<file path="src/rtl/zl_rs_checker.sv">
// zl_rs_checker: receive-side Reed-Solomon syndrome checker.
//   Takes one N-symbol codeword per pass, one symbol per transfer. The first
//   symbol received is the highest-order coefficient. The K message symbols are
//   passed straight through to downstream with no added latency. The N-K check
//   symbols are consumed without any backpressure. Each syndrome is built by
//   Horner evaluation at one generator root. At the end of every codeword the
//   block reports pass/fail. It detects errors only; it does not correct them.
//
// Ports:
//   clk, rst_n                 clock, asynchronous active-low reset
//   data_in_req/ack/data_in    upstream symbol stream
//   data_out_req/ack/data_out  downstream message-symbol stream
//   chk_valid                  one-cycle pulse after the last codeword symbol
//   chk_err                    1 = some syndrome was nonzero (held between pulses)
//   syndromes                  final syndromes, packed like Roots, held between pulses
//   err_cnt                    saturating count of failed codewords
//
// Build option: define ZL_RS_CHECKER_ERR_CNT_EN to implement err_cnt.
// Without it, err_cnt is tied to zero.

module zl_gf_mul #(
  parameter int unsigned M       = 8,
  parameter int unsigned Gf_poly = 285
) (
  input  logic [M-1:0] a_i,
  input  logic [M-1:0] b_i,
  output logic [M-1:0] p_o
);
  localparam logic [M-1:0] POLY = Gf_poly[M-1:0];

  // Shift-and-add multiply. The field polynomial is folded in on every shift.
  always_comb begin
    logic [M-1:0] aa;
    aa  = a_i;
    p_o = '0;
    for (int unsigned k = 0; k < M; k++) begin
      if (b_i[k]) p_o = p_o ^ aa;
      aa = aa[M-1] ? ((aa << 1) ^ POLY) : (aa << 1);
    end
  end
endmodule


</file>
<file path="config.mk">
export PLATFORM = asap7
export DESIGN_NAME = zl_gf_mul
export DESIGN_NICKNAME = d
export VERILOG_FILES = /design/src/rtl/zl_rs_checker.sv
export SDC_FILE = /design/constraint.sdc
export NUM_CORES = 1
export LEC_CHECK = 0
export ABC_AREA = 1
export BUFFER_PORTS_ARGS = -buffer_cell BUFx2_ASAP7_75t_R
export CAP_MARGIN = 20
export CORE_MARGIN = 1
export CORE_UTILIZATION = 55
export CORNER = WC
export DETAILED_ROUTE_END_ITERATION = 10
export PLACE_DENSITY = 0.84
export SLEW_MARGIN = 20
export SYNTH_ARGS = -nofsm -noshare
export SYNTH_HDL_FRONTEND = slang
export SYNTH_SLANG_ARGS = --single-unit
</file>
<file path="constraint.sdc">
# times in ps, capacitances in fF
create_clock -name vclk -period 600
set_input_delay 90 -clock vclk [all_inputs]
set_output_delay 90 -clock vclk [all_outputs]
set_load 2 [all_outputs]
</file>
==> results.md, run 1 <==
* Clock buf count at 0
* Fin Hold WS at 297 ps
* Diode count at 0
* Xor/xnor share of the synthesized area at 0.417
* RSZ-0062 raised after global routing: false
* Adder-Cell Fraction of Synth Area at 0
* Vias at between 1.5k and 2k
* Avg Cell Area, Syn at 0.111 um2
* DRC viols at 0
* Design Power at roughly 0.00009 W
* Worst EP arrival at 490 ps
* FFs & Latches at 0
* Slowest CP cell: XNOR2x2
* Fmax at approximately 1700 MHz
* Hold Vio Cnt, Final at 0
* Synthesized area at roughly 26 um2
* Die ar. at slightly below 80 um2
* Post-route ant nets at 0
* Design area at between 20 and 30 um2
* Worst Path Buf+Inv at 3
* I/O Buffers at 24
* Commonest non-fill, non-tap cells in the layout: NAND2x1 (68), XOR2x2 (54), BUFx2 (30)
* Total Neg Setup Slack at 0 ps
* Final worst setup slack at approximately 20 ps
* Final wirelength at 412 um
* Syn Nets at 252
* Nets at approximately 280
* Largest stage delay, worst path at roughly 60 ps
* GPL Wtd Cong at 0.519
* CP required at about 510 ps
* Post-DP Area at 29.0 um2
* Initial DRC count at 43
* Core Rows at 25
* MaxCap Viol Count at 0
* Sequential share of the synthesized area at 0
* Cell Pwr Density at 3130 nW/um2
* Vias/cell at between 5 and 6
* Total core area at ~46 um2
* Kind of cell adding the most delay to the critical path: XOR/XNOR gates
* Top Ports at 24
* Total Routing Usage GR at 0.0689
* Final setup fails at 0
* Tcrit/Tclk final at 0.967
* Die Y at ~8.9 um
* Global-route wire length before repair at between 700 and 800 um
* Global route overflow at 0
* Outcome: complete, no violations
* Crit-path max FO at 9
* Setup WS pre-CTS at 10.9 ps
* VDD IR max at 0.492 mV
* Min-delay worst type: in2out
* Drt wl/cell at between 1 and 1.5 um
* Starting Density at 0.567
* Worst-margin pin slew at about 91 ps
* Fraction of layout cells with a size suffix above 1 at 0.424
* Simple-gate share of the synthesized area at 0.324
* Rel. slew slack at 0.717
* Synth-to-layout area growth at 10.7%
* LEAKAGE at 272 nW
* Period minus WS final at ~580 ps
* Crit-path cells: BUFx2, BUFx2, NAND2x1, XOR2x2, XOR2x2, XNOR2x2, NAND2x1, AOI21x1, OAI21x1, NAND2x1, BUFx2
* Die width at 8.91 um
* Kind of critical path: in2out
* Sequential cell area at 0 um2
* Complex-gate fraction of the synthesized area at 0.183
* Postcts setup bufs at 0
* Combinational family with the most area after synthesis: XOR/XNOR gates
* Crit path capture type: output port
* Number of global-route vias before repair at between 1.5k and 2k
* Startpoint Class: primary input
* Max-slew violation count at 0
* Dpl hpwl at 379 um
* Commonest non-fill, non-tap cell in the layout: NAND2x1
* Mapped Cells at roughly 240
* First drt pass iteration count at 2
* Pin count of the biggest net entering global routing at 10
* Post-synthesis cell type count at 19
* Syn. warnings at 1
[logic make-up after synthesis]
group                  count (synthesis)
buffers and inverters                 32
XOR/XNOR                              68
AND/OR/NAND/NOR                       94
AO/OA/AOI/OAI                         42
[routing by layer]
metal	GRT usage	routed length [um]	vias to the layer above
M1	-	-	757
M4	0.0115	24	11
M7	0	0	-
M3	0.161	221	60
M5	0.00549	8	0
M2	0.148	157	928
M6	0	0	0
[Yosys cell counts]
cell / count / area, um2
INVx4: 1 / 0.0875
AOI21x1: 24 / 2.80
XOR2x2: 54 / 8.66
AND3x1: 1 / 0.0875
XOR2x1: 3 / 0.525
INVx2: 3 / 0.175
NAND3x1: 2 / 0.321
AND2x2: 6 / 0.525
BUFx12f: 1 / 0.262
NOR2x1: 15 / 1.31
NAND2x2: 1 / 0.146
NOR2x2: 1 / 0.146
NAND2x1: 68 / 5.95
AO21x1: 3 / 0.262
BUFx3: 1 / 0.0875
BUFx2: 8 / 0.583
XNOR2x2: 11 / 1.76
INVx1: 18 / 0.787
OAI21x1: 15 / 1.75
[worst paths after layout]
check,slack [ps],to,startpoint,cells after the start
worst max-delay path,20,p_o[6],a_i[6],11
worst min-delay path,297,p_o[1],b_i[7],4
[timing repair]
item	4_1_cts	5_1_grt
setup endpoints to repair	0	1
gates resized for setup	0	1
hold buffers	0	0
[metrics by stage]
stage | utilization | std cells
final | 0.627 | 307
after global routing | 0.627 | 307
after CTS | 0.627 | 307
after detailed placement | 0.627 | 307
after global placement | 0.627 | 307
after floorplan | - | 236
[power breakdown]
part	internal [W]	total, W	switching [W]
clock network	0	0	0
logic	0.0000463	0.0000908	0.0000442
registers	0	0	0
total	0.0000463	0.0000908	0.0000442
[layout make-up]
cell class	instances	area (um2)
tap	50	1.46
multi-input combinational	204	24.2
timing repair buffer	31	2.27
inverter	22	1.06
fill	274	17.2
No activity file was read; power rests on OpenSTA's default activity.
==> run 2, diff against run 1 <==
PLACE_DENSITY = 0.77   (was 0.84)
==> run 2 against run 1 <==
Final area is 0.20% higher. Critical path type unchanged. Wire length shrank 0.73%. Non-clock buffer count increased by 1. Sequential share of layout area is the same. Total power is essentially flat. Hold slack lost 0.48 ps. Flip-flop and latch count did not move. Critical path depth is the same. Combinational power hardly changed. Utilization grew 0.13 points. Count of clock-buffer cells in the layout unchanged.
==> results.md, run 2 (synthesis results as in run 1) <==
* VDD IR max at 0.491 mV (-0.12%)
* Clock buf count at 0 (unchanged)
* Fmax at 1710 MHz (-0.55%)
* Global route overflow at 0 (unchanged)
* Fin Hold WS at 296 ps (-0.480 ps)
* CP required at 510 ps (about the same)
* M3 Wirelength at 211 um (-4.5%)
* Cell Pwr Density at 3120 nW/um2 (-0.24%)
* Initial DRC count at 5 (-88%)
* Placed insts at 308 (+0.33%)
* Startpoint Class: primary input
* Die ar. at 79.3 um2 (unchanged)
* Core Rows at 25 (unchanged)
* I/O Buffers at 24 (unchanged)
* Fin cells at 308 (+0.33%)
* Global-route wire length before repair at 729 um (-0.41%)
* MaxCap Viol Count at 0 (unchanged)
* GPL Wtd Cong at 0.514 (-0.96%)
* Commonest non-fill, non-tap cells in the layout: NAND2x1 (68), XOR2x2 (54), BUFx2 (32)
* Total Routing Usage GR at 0.0679 (-0.00101)
* Synth-to-layout area growth at 11.0%
* DRC viols at 0 (unchanged)
* Fraction of layout cells with a size suffix above 1 at 0.426 (+0.00223)
* Vias at 1736 (-1.1%)
* M4 wire len at 20 um (-17%)
* Post-CTS Hold Buffers at 0 (unchanged)
* Outcome: complete, no violations
* Final wirelength at 409 um (-0.73%)
* Starting Density at 0.567 (unchanged)
* First drt pass iteration count at 2 (unchanged)
* Die width at 8.91 um (unchanged)
* Nets at 276 (+0.36%)
* LEAKAGE at 272 nW (+0.17%)
* Crit-path max FO at 6 (-3)
* Die Y at 8.91 um (unchanged)
* Worst EP arrival at 493 ps (+3 ps)
* Vias/cell at 5.64 (-1.5%)
* Crit path capture type: output port
* Diode count at 0 (unchanged)
* Tcrit/Tclk final at 0.972 (+0.00537)
* Commonest non-fill, non-tap cell in the layout: NAND2x1
* Total Neg Setup Slack at 0 ps (unchanged)
* # fillers at 295 (+7.7%)
* FFs & Latches at 0 (unchanged)
* Worst-margin pin slew at 88.8 ps (-1.86 ps)
* Post-route ant nets at 0 (unchanged)
* Max-slew violation count at 0 (unchanged)
* Dpl hpwl at 375 um (-0.98%)
* Period minus WS final at 583 ps (+3.22 ps)
* Final setup fails at 0 (unchanged)
* Pin count of the biggest net entering global routing at 11 (+1)
* Sequential cell area at 0 um2 (unchanged)
* Total core area at 46.3 um2 (unchanged)
* M2 Wirelength at 173 um (+10%)
* RSZ-0062 raised after global routing: false
* Min-delay worst type: in2out
* Hold Vio Cnt, Final at 0 (unchanged)
* Rel. slew slack at 0.723 (+0.00582)
* Number of global-route vias before repair at 1718 (-4.4%)
* Kind of critical path: in2out
* Top Ports at 24 (unchanged)
* Drt wl/cell at 1.33 um (-1.1%)
-- run 2: report_power, final --
part	internal [W]	total [W]	switching (W)
Clock	0	0	0
Combinational	0.0000464	0.0000907	0.0000441
Sequential	0	0	0
-- run 2: final timing paths --
| path | from | end | slack [ps] | cells past startpoint |
|---|---|---|---|---|
| worst max-delay path | a_i[7] | p_o[4] | 17 | 11 |
| worst min-delay path | b_i[7] | p_o[1] | 296 | 4 |
-- run 2: final cells by class --
type               instances  area, um2  share of cell area
inverters                 22       1.06              0.0366
multi-input cells        204       24.2               0.833
well taps                 50       1.46              0.0501
repair buffers            32       2.33              0.0802
-- run 2: worst max-delay path, cell delays in order --
cell and delay, ps:
BUFx2 36, XOR2x2 57, NAND2x1 48, AOI21x1 44
NOR2x2 41, INVx4 17, NAND2x1 22, NAND2x1 19
XOR2x1 43, XOR2x1 39, BUFx2 34
-- run 2: timing repair --
item / CTS / global route
gates resized for setup: 0 / 1
setup buffers: 0 / 0
endpoints found under the setup margin: 0 / 1
-- run 2: routing by layer --
metal / GRT usage / part of all wire
M2: 0.161 / 0.42
M3: 0.149 / 0.52
M4: 0.00997 / 0.049
M5: 0.00220 / 0.0098
M6: 0 / 0
M7: 0 / 0
-- run 2: metrics by stage --
stage	util	worst slack [ps]	power [W]	instance area [um2]
after global placement	0.628	18.3	0.0000909	29.1
after CTS	0.628	14.4	0.0000915	29.1
after detailed placement	0.628	14.6	0.0000914	29.1
after floorplan	-	79.0	0.0000772	26.2
final	0.629	16.5	0.0000907	29.1
after global routing	0.629	1.08	0.0000952	29.1
